--- src/rtl/cat_recognizer_apb_sequencer_if.sv ---
// APB bus between the job sequencer (master) and the cat_recognizer slave port.
// The recognizer has no PREADY, so every transfer is a fixed two-cycle SETUP/ACCESS pair.
interface cat_recognizer_apb_sequencer_if #(
  parameter int Amba_Word       = 24,
  parameter int Amba_Addr_Depth = 13
);
  logic [Amba_Addr_Depth-1:0] PADDR;
  logic                       PSEL;
  logic                       PENABLE;
  logic                       PWRITE;
  logic [Amba_Word-1:0]       PWDATA;
  logic [Amba_Word-1:0]       PRDATA;

  modport master (
    output PADDR, PSEL, PENABLE, PWRITE, PWDATA,
    input  PRDATA
  );

  modport slave (
    input  PADDR, PSEL, PENABLE, PWRITE, PWDATA,
    output PRDATA
  );
endinterface

--- src/rtl/cat_recognizer_apb_sequencer.sv ---
// Runs one classification job on cat_recognizer: streams source words into consecutive
// data addresses, writes the start bit, polls the control register until the recognizer
// clears it (or the poll budget runs out) and reports the latched result with a done pulse.
module cat_recognizer_apb_sequencer #(
  parameter int Amba_Word        = 24,
  parameter int Amba_Addr_Depth  = 13,
  parameter int Weight_precision = 5,
  parameter int Ctrl_Addr        = 0,
  parameter int Data_Base        = 1,
  parameter int Poll_Gap         = 4,
  parameter int Timeout_Polls    = 1024
) (
  input  logic                       clk,
  input  logic                       rst,
  input  logic                       job_start,
  input  logic [Amba_Addr_Depth-1:0] job_len,
  input  logic                       src_valid,
  input  logic [Amba_Word-1:0]       src_data,
  output logic                       src_ready,
  cat_recognizer_apb_sequencer_if.master apb,
  input  logic                       CatRecOut,
  output logic                       busy,
  output logic                       done,
  output logic                       result,
  output logic                       timeout_err
);

  // Length and address carry one extra bit so the clamp value and the post-increment
  // address after the very last data word are representable.
  localparam int LW = Amba_Addr_Depth + 1;
  localparam logic [LW-1:0] MaxLen   = LW'((2 ** Amba_Addr_Depth) - Data_Base);
  localparam logic [LW-1:0] DataBase = LW'(Data_Base);
  localparam logic [Amba_Addr_Depth-1:0] CtrlAddr = Amba_Addr_Depth'(Ctrl_Addr);
  localparam int PollW = $clog2(Timeout_Polls + 1);
  localparam logic [PollW-1:0] PollLast = PollW'(Timeout_Polls - 1);
  localparam int GapW = (Poll_Gap > 1) ? $clog2(Poll_Gap) : 1;
  localparam logic [GapW-1:0] GapLast = GapW'((Poll_Gap > 0) ? Poll_Gap - 1 : 0);
  // Kept only so the parameter list matches cat_recognizer.
  localparam int unused_weight_precision = Weight_precision;

  typedef enum logic [3:0] {
    IDLE, FETCH, W_SETUP, W_ACCESS, S_SETUP, S_ACCESS, GAP, R_SETUP, R_ACCESS, DONE
  } state_t;

  state_t state_reg, state_next;
  logic [LW-1:0] addr_reg, addr_next;
  logic [LW-1:0] len_reg, len_next;
  logic [PollW-1:0] poll_reg, poll_next;
  logic [GapW-1:0] gap_reg, gap_next;
  logic result_reg, result_next;
  logic timeout_reg, timeout_next;
  logic busy_reg, busy_next;
  logic done_reg, done_next;
  logic psel_reg, psel_next;
  logic penable_reg, penable_next;
  logic pwrite_reg, pwrite_next;
  logic [Amba_Addr_Depth-1:0] paddr_reg, paddr_next;
  logic [Amba_Word-1:0] pwdata_reg, pwdata_next;
  logic [LW-1:0] job_len_ext;

  // Only the busy bit of the status register matters.
  logic unused_prdata;
  assign unused_prdata = ^apb.PRDATA[Amba_Word-1:1];

  assign job_len_ext = {1'b0, job_len};

  // State register.
  always_ff @(posedge clk or negedge rst) begin
    if (!rst) state_reg <= IDLE;
    else      state_reg <= state_next;
  end

  // Next state, datapath updates, and bus values for the coming cycle (decoded from state_next
  // so every bus output leaves a flop).
  always_comb begin
    state_next   = state_reg;
    addr_next    = addr_reg;
    len_next     = len_reg;
    poll_next    = poll_reg;
    gap_next     = gap_reg;
    result_next  = result_reg;
    timeout_next = timeout_reg;
    paddr_next   = paddr_reg;
    pwdata_next  = pwdata_reg;
    src_ready    = 1'b0;

    case (state_reg)
      IDLE: begin
        if (job_start) begin
          len_next     = (job_len_ext > MaxLen) ? MaxLen : job_len_ext;
          addr_next    = DataBase;
          result_next  = 1'b0;
          timeout_next = 1'b0;
          state_next   = (len_next != '0) ? FETCH : S_SETUP;
        end
      end
      FETCH: begin
        src_ready = src_valid;
        if (src_valid) begin
          pwdata_next = src_data;
          state_next  = W_SETUP;
        end
      end
      W_SETUP: state_next = W_ACCESS;
      W_ACCESS: begin
        addr_next  = addr_reg + 1'b1;
        len_next   = len_reg - 1'b1;
        state_next = (len_next != '0) ? FETCH : S_SETUP;
      end
      S_SETUP: state_next = S_ACCESS;
      S_ACCESS: begin
        poll_next  = '0;
        gap_next   = '0;
        state_next = (Poll_Gap == 0) ? R_SETUP : GAP;
      end
      GAP: begin
        if (gap_reg == GapLast) begin
          gap_next   = '0;
          state_next = R_SETUP;
        end else begin
          gap_next = gap_reg + 1'b1;
        end
      end
      R_SETUP: state_next = R_ACCESS;
      R_ACCESS: begin
        if (!apb.PRDATA[0]) begin
          result_next = CatRecOut;
          state_next  = DONE;
        end else if (poll_reg == PollLast) begin
          timeout_next = 1'b1;
          result_next  = 1'b0;
          state_next   = DONE;
        end else begin
          poll_next  = poll_reg + 1'b1;
          gap_next   = '0;
          state_next = (Poll_Gap == 0) ? R_SETUP : GAP;
        end
      end
      DONE: state_next = IDLE;
      default: state_next = IDLE;
    endcase

    psel_next    = state_next inside {W_SETUP, W_ACCESS, S_SETUP, S_ACCESS, R_SETUP, R_ACCESS};
    penable_next = state_next inside {W_ACCESS, S_ACCESS, R_ACCESS};
    pwrite_next  = state_next inside {W_SETUP, W_ACCESS, S_SETUP, S_ACCESS};
    if (state_next == W_SETUP) paddr_next = addr_reg[Amba_Addr_Depth-1:0];
    if (state_next == S_SETUP || state_next == R_SETUP) paddr_next = CtrlAddr;
    if (state_next == S_SETUP) pwdata_next = Amba_Word'(1);
    busy_next = (state_next != IDLE);
    done_next = (state_next == DONE);
  end

  // Datapath and registered outputs.
  always_ff @(posedge clk or negedge rst) begin
    if (!rst) begin
      addr_reg    <= '0;
      len_reg     <= '0;
      poll_reg    <= '0;
      gap_reg     <= '0;
      result_reg  <= 1'b0;
      timeout_reg <= 1'b0;
      busy_reg    <= 1'b0;
      done_reg    <= 1'b0;
      psel_reg    <= 1'b0;
      penable_reg <= 1'b0;
      pwrite_reg  <= 1'b0;
      paddr_reg   <= '0;
      pwdata_reg  <= '0;
    end else begin
      addr_reg    <= addr_next;
      len_reg     <= len_next;
      poll_reg    <= poll_next;
      gap_reg     <= gap_next;
      result_reg  <= result_next;
      timeout_reg <= timeout_next;
      busy_reg    <= busy_next;
      done_reg    <= done_next;
      psel_reg    <= psel_next;
      penable_reg <= penable_next;
      pwrite_reg  <= pwrite_next;
      paddr_reg   <= paddr_next;
      pwdata_reg  <= pwdata_next;
    end
  end

  assign apb.PSEL    = psel_reg;
  assign apb.PENABLE = penable_reg;
  assign apb.PWRITE  = pwrite_reg;
  assign apb.PADDR   = paddr_reg;
  assign apb.PWDATA  = pwdata_reg;
  assign busy        = busy_reg;
  assign done        = done_reg;
  assign result      = result_reg;
  assign timeout_err = timeout_reg;

endmodule

--- src/flat_wrapper.sv ---
// flat-port wrapper written by rule: the top's interface ports become plain ports
module cat_recognizer_apb_sequencer_flat 
#(
  parameter int Amba_Word        = 24,
  parameter int Amba_Addr_Depth  = 13,
  parameter int Weight_precision = 5,
  parameter int Ctrl_Addr        = 0,
  parameter int Data_Base        = 1,
  parameter int Poll_Gap         = 4,
  parameter int Timeout_Polls    = 1024
)
  (clk, rst, job_start, job_len, src_valid, src_data, src_ready, CatRecOut, busy, done, result, timeout_err, apb_PADDR, apb_PSEL, apb_PENABLE, apb_PWRITE, apb_PWDATA, apb_PRDATA);
  cat_recognizer_apb_sequencer_if #(.Amba_Word(Amba_Word), .Amba_Addr_Depth(Amba_Addr_Depth)) apb_i ();
  input  logic clk;
  input  logic rst;
  input  logic job_start;
  input  logic [Amba_Addr_Depth-1:0] job_len;
  input  logic src_valid;
  input  logic [Amba_Word-1:0] src_data;
  output logic src_ready;
  input  logic CatRecOut;
  output logic busy;
  output logic done;
  output logic result;
  output logic timeout_err;
  output wire logic [$bits(apb_i.PADDR)-1:0] apb_PADDR;
  output wire logic [$bits(apb_i.PSEL)-1:0] apb_PSEL;
  output wire logic [$bits(apb_i.PENABLE)-1:0] apb_PENABLE;
  output wire logic [$bits(apb_i.PWRITE)-1:0] apb_PWRITE;
  output wire logic [$bits(apb_i.PWDATA)-1:0] apb_PWDATA;
  input wire logic [$bits(apb_i.PRDATA)-1:0] apb_PRDATA;
  assign apb_PADDR = apb_i.PADDR;
  assign apb_PSEL = apb_i.PSEL;
  assign apb_PENABLE = apb_i.PENABLE;
  assign apb_PWRITE = apb_i.PWRITE;
  assign apb_PWDATA = apb_i.PWDATA;
  assign apb_i.PRDATA = apb_PRDATA;
  cat_recognizer_apb_sequencer #(.Amba_Word(Amba_Word), .Amba_Addr_Depth(Amba_Addr_Depth), .Weight_precision(Weight_precision), .Ctrl_Addr(Ctrl_Addr), .Data_Base(Data_Base), .Poll_Gap(Poll_Gap), .Timeout_Polls(Timeout_Polls)) u_core (.clk(clk), .rst(rst), .job_start(job_start), .job_len(job_len), .src_valid(src_valid), .src_data(src_data), .src_ready(src_ready), .apb(apb_i), .CatRecOut(CatRecOut), .busy(busy), .done(done), .result(result), .timeout_err(timeout_err));
endmodule
--- config.mk ---
export PLATFORM = ihp-sg13g2
export DESIGN_NAME = cat_recognizer_apb_sequencer_flat
export DESIGN_NICKNAME = d
export VERILOG_FILES = /design/src/rtl/cat_recognizer_apb_sequencer_if.sv /design/src/rtl/cat_recognizer_apb_sequencer.sv /design/src/flat_wrapper.sv
export SDC_FILE = /design/constraint.sdc
export NUM_CORES = 1
export LEC_CHECK = 0
export ABC_AREA = 1
export BUFFER_PORTS_ARGS = -buffer_cell sg13g2_buf_2
export CAP_MARGIN = 40
export CELL_PAD_IN_SITES_DETAIL_PLACEMENT = 1
export CELL_PAD_IN_SITES_GLOBAL_PLACEMENT = 1
export CORE_ASPECT_RATIO = 1.25
export CORE_UTILIZATION = 36
export DETAILED_ROUTE_END_ITERATION = 8
export PLACE_DENSITY = 0.77
export REMOVE_ABC_BUFFERS = 1
export SLEW_MARGIN = 20
export SYNTH_ARGS = -nofsm -noshare
export SYNTH_HDL_FRONTEND = slang
export SYNTH_SLANG_ARGS = --single-unit
--- constraint.sdc ---
create_clock -name clk -period 4.2 [get_ports clk]
set_input_delay 0 -clock clk [delete_from_list [all_inputs] [get_ports clk]]
set_output_delay 0 -clock clk [all_outputs]
set_load 0.01 [all_outputs]
; ---- Word level (Yosys, flattened, before mapping)
; Index checks and enable logic that the tools add are counted.
[totals]
inputBits = 66
register_bits = 89
output_inout_bits = 45
elab_cells = 95
[classes]
muxes = 33
eq_ne = 22
order_cmp = 1
n_reduce_logical = 21
addsub = 4
[op_table]
columns = operator, n
row1 = $mux 24, 3
row2 = $pmux 14 s2, 2
row3 = $mux 13, 3
row4 = $pmux 4 s9, 1
row5 = $eq 4x3->1 const B, 7
row6 = $mux 14, 2
row7 = $reduce_bool 14->1, 2
row8 = $mux 11, 2
row9 = $pmux 11 s2, 1
row10 = $mux 4, 5
row11 = $eq 4x2->1 const B, 4
row12 = $add 14x1->14 const B, 1
row13 = $sub 14x1->14 const B, 1
row14 = $gt 13x13->1 const B, 1
row15 = $eq 4x4->1 const B, 3
row16 = $reduce_bool 2->1, 6
row17 = $add 11x1->11 const B, 1
row18 = $eq 11x10->1 const B, 1
row19 = $reduce_and 3->1, 3
row20 = $reduce_bool 4->1, 2
row21 = $mux 1, 6
row22 = $mux 2, 3
row23 = $mux 3, 2
row24 = $ne 2x2->1 const B, 3
row25 = 13 further kinds, 16

; ---- Longest topological paths before layout
[depth]
word_depth = 9
depth_mapped = 18
mapped_depth_nobuf = 18

; ---- Least setup slack after synthesis
; No wires, ideal clock.
[synth_timing]
path_type = reg2reg
startpoint = reg u_core.len_reg[2]
endpoint = reg u_core.pwdata_reg[10], in the netlist u_core.apb.PWDATA[10]
path_slack_ns = 2.534
required_time_ns = 4.079
n_path_buf = 2
path_stages_with_launch = 15
period_less_slack_ns = 1.666
arrival_ns = 1.545
setup_ns = 0.121
path_cell_list = dfrbpq_1 -> nor2_2 -> nand3_1 -> nor3_2 -> nand3_1 -> nor2_2 -> xnor2_1 -> nor2b_1 -> nand2_1 -> a21oi_1 -> nand3_1 -> buf_2 -> nand2_2 -> buf_4 -> o21ai_1
[synth_between]
elab_chain_len = 7
word_cells_on_any_way = 9
cone_classes = add/sub (1) / eq/ne (1) / mux (3) / reduce/logical (4)
[synth_lines]
columns = element, line_no
row1 = from (decl), cat_recognizer_apb_sequencer.sv:47  ; logic [LW-1:0] len_reg, len_next;
row2 = from (signal assigned), cat_recognizer_apb_sequencer.sv:171  ; len_reg <= len_next;
row3 = $sub 14x1->14 *, cat_recognizer_apb_sequencer.sv:107  ; len_next = len_reg - 1'b1;
row4 = $reduce_bool 14->1 *, cat_recognizer_apb_sequencer.sv:108  ; state_next = (len_next != '0) ? FETCH : S_SETUP;
row5 = $mux 3 *, cat_recognizer_apb_sequencer.sv:108
row6 = $pmux 4 s9 *, cat_recognizer_apb_sequencer.sv:87  ; case (state_reg)
row7 = $eq 4x3->1 *, cat_recognizer_apb_sequencer.sv:148  ; if (state_next == S_SETUP) pwdata_next = Amba_Word'(1);
row8 = $reduce_bool 2->1 (no source line), --
row9 = $reduce_and 2->1 (no source line), --
row10 = to (signal assigned), cat_recognizer_apb_sequencer.sv:182  ; pwdata_reg <= pwdata_next;
row11 = to (decl), cat_recognizer_apb_sequencer.sv:58  ; logic [Amba_Word-1:0] pwdata_reg, pwdata_next;
; Every way passes the cells marked *; elsewhere a longest branch is shown, timed or not.
; A chain may end at the register's enable or synchronous reset.

; ---- Worst setup path in the final report
[layout_timing]
startpoint = reg u_core.len_reg[2]
endpoint = reg u_core.pwdata_reg[20], in the netlist u_core.apb.PWDATA[20]
; The elaborated chain is that of the path after synthesis.

==> metrics.md <==
| Metric | Value |
|---|---|
| Max FO, Critical Path | 8 |
| Tmin final | 2.37 ns |
| Chip height | 196 um |
| Antenna Cells | 0 |
| Skew-Pair Late Insertion Delay | 0.29 ns |
| Routed Antenna Nets | 0 |
| First-pass GRT wire length | 27500 um |
| Hold slack | around 0.024 ns |
| Max-fanout violation count | 1 |
| Area of the mapped netlist | 7500 sq um |
| Largest net degree at the start of global routing | 17 |
| Clock Path Buffers | 2 |
| Fmax achieved | approximately 420 MHz |
| Sequential-to-total area share from yosys stat | between 50% and 60% |
| R2r worst-path depth | 14 |
| Clk sinks | 88 |
| Quantity of hold-fixing buffers added after cts | 40 |
| Max reg flops | 24 |
| PD cells | 306 nW/um^2 |
| Hold Fails Final Rpt | 0 |
| Tap cell count | 0 |
| Vias in the first global route | around 4100 |
| Most frequent cells in the layout | 90 x nand2_1, 88 x dfrbpq_1, 87 x buf_2 |
| CTS Buf Count | 17 |
| Starting density of the core | 36.7% |
| Initial antenna violation count | 0 |
| I/O pin count | 111 |
| Die X | 164 um |
| Final period util | ~56% |
| Postcts setup bufs | 0 |
| Total grt overflow | 0 |
| Routability cong. | 0.490 |
| WP data arrival | 2.54 ns |
| # resized after CTS | 0 |
| Num rows | 42 |
| DP Wirelength | 12500 um |
| Slew @ Worst Pin | 0.342 ns |
| Root Buffer | buf_8 |
| Total of max-cap violations | 0 |
| Final cell count without fillers | 650 |
| Final core occ | 48.3% |
| Failing checks | max-fanout violations |
| 1st-pass router iterations | 4 |
| Placed cells | 585 |
| TritonCTS clock tree | done |
| Vias | 3794 |
| RR Endpoint | u_core.apb.PWDATA[20] |
| CTS clk-pin slew, worst paths | 0.03 ns |
| Outcome | complete, but fails checks |
| Setup TNS | 0 ns |
| H-tree depth | 4 |
| Final setup violation count | 0 |
| Number of synthesis warnings | 1 |
| Slew Limit Fails | 0 |
| Iter 0 DRT Violations | 225 |
| Hold Path End | u_core.apb.PWRITE |
| Drt wl/cell | 26.2 um |
| FF-to-FF Start | u_core.len_reg[2] |
| Unrepaired setup endpoints after global routing | no |
| Drt drc | 0 |
| Reg2reg setup slack | 1.83 ns |
| Leakage | roughly 670 nW |
| Commonest non-fill, non-tap cell in the layout | nand2_1 |
| Layout Nets | slightly above 700 |
| Max-Slew Margin vs Limit | between 80% and 90% |
| Die ar. | 32200 sq um |
| Area Overhead vs Synth | 31.5% |
| Number of vias per cell | 5.84 |
| CP required | 4.37 ns |
| Port buffer count | 87 |
| Core area | slightly above 20000 sq um |
| Synthesis-stage register bit count | 88 |
| Critical path type | flop to flop |
| Syn_area_per_cell | 15.7 sq um |
| All-layer global routing usage | 7.44% |
| Critical path launch point type | flop |
| Final WL | 17000 um |
| Peak supply drop | 2.52 mV |
| Share of cells above drive strength 1 | a little under a fifth |
| WHS Path Cells | 3 |
| Worst hold path class | input pin to flop |
| Skew final | 0.00592 ns |
| Synth Instances | approximately 480 |
| HP Start | src_valid |
| Yosys cell types | 27 |
| Critical Path Sink Type | flop |
## power by group
| part | switching [mW] | total, mW | internal (mW) |
|---|---|---|---|
| sequential | 0.0958 | 1.56 | 1.46 |
| combinational | 0.369 | 0.619 | 0.250 |
| clock | 0.262 | 0.837 | 0.575 |
## worst max-delay path: stages, from the launching register on
cell and delay (ns):
dfrbpq_1 0.21, nor2_2 0.10, nand3_1 0.18, nor3_2 0.16, nand3_1 0.23, nor2_2 0.14
xnor2_1 0.11, nor2b_1 0.13, nand2_1 0.08, a21oi_1 0.13, nand3_1 0.17, nand2_2 0.08
buf_1 0.19, buf_1 0.22, o21ai_1 0.09
## synthesized netlist by cell type
| cell type | count | area share (%) |
|---|---|---|
| nand2_2 | 5 | 0.73 |
| nand2b_1 | 3 | 0.36 |
| nor3_2 | 6 | 1.3 |
| nor2b_1 | 6 | 0.73 |
| and2_1 | 3 | 0.36 |
| nor3_1 | 11 | 1.3 |
| nor2_2 | 4 | 0.58 |
| buf_1 | 11 | 1.1 |
| nand3b_1 | 2 | 0.34 |
| and3_1 | 1 | 0.17 |
| a21oi_1 | 27 | 3.3 |
| nand3_1 | 23 | 2.8 |
| dfrbpq_1 | 88 | 58 |
| or3_1 | 1 | 0.17 |
| xnor2_1 | 4 | 0.77 |
| nand2_1 | 90 | 8.7 |
| nand4_1 | 18 | 2.6 |
| o21ai_1 | 41 | 5.0 |
| nor4_1 | 2 | 0.29 |
| buf_2 | 2 | 0.24 |
| a22oi_1 | 9 | 1.3 |
| or4_1 | 1 | 0.19 |
| inv_1 | 76 | 5.5 |
| nor2_1 | 39 | 3.8 |
| buf_4 | 2 | 0.39 |
| a21o_1 | 2 | 0.34 |
| a221oi_1 | 1 | 0.19 |
## final cells by class
class                      count  area [sq um]
sequential                    88          4310
multi-input combinational    299          2650
clock inverter                 8          43.5
inverter                      76           414
timing repair buffer         162          1700
clock buffer                  17           749
fill                        1385         10600
## metrics by stage
stage | total power, mW | setup slack, ns | cell area [sq um]
6_report | 3.01 | 1.83 | 9860
5_1_grt | 3.16 | 1.60 | 9860
4_1_cts | 3.03 | 1.88 | 9860
3_5_place_dp | 2.15 | 1.87 | 8410
3_3_place_gp | 2.13 | 2.00 | 8410
2_1_floorplan | 1.87 | 1.98 | 7370
## worst max path at each step
stage | from | slack (ns) | endpoint | cells past startpoint
floorplan | u_core.state_reg[0] | 1.98 | u_core.apb.PWDATA[10] | 7
global placement | u_core.poll_reg[1] | 2.00 | u_core.apb.PWDATA[20] | 13
detailed placement | u_core.poll_reg[1] | 1.87 | u_core.apb.PWDATA[20] | 13
CTS | u_core.len_reg[2] | 1.88 | u_core.apb.PWDATA[20] | 14
global route | u_core.len_reg[2] | 1.60 | u_core.apb.PWDATA[20] | 14
finish | u_core.len_reg[2] | 1.83 | u_core.apb.PWDATA[20] | 14
## layer usage
layer / routed length [um] / GRT usage [%] / vias to the layer above
Metal5: 0 / 0 / -
Metal3: 6190 / 9.85 / 58
Metal1: - / - / 1967
Metal4: 326 / 0.152 / 0
Metal2: 10500 / 20.8 / 1769
## cell families after synthesis
group           share of synthesized area (%)
flops                                    57.5
compound gates                           10.1
simple gates                             24.4
xor+xnor                                0.774
buf+inv                                  7.21
No activity file was read; power rests on OpenSTA's default activity.
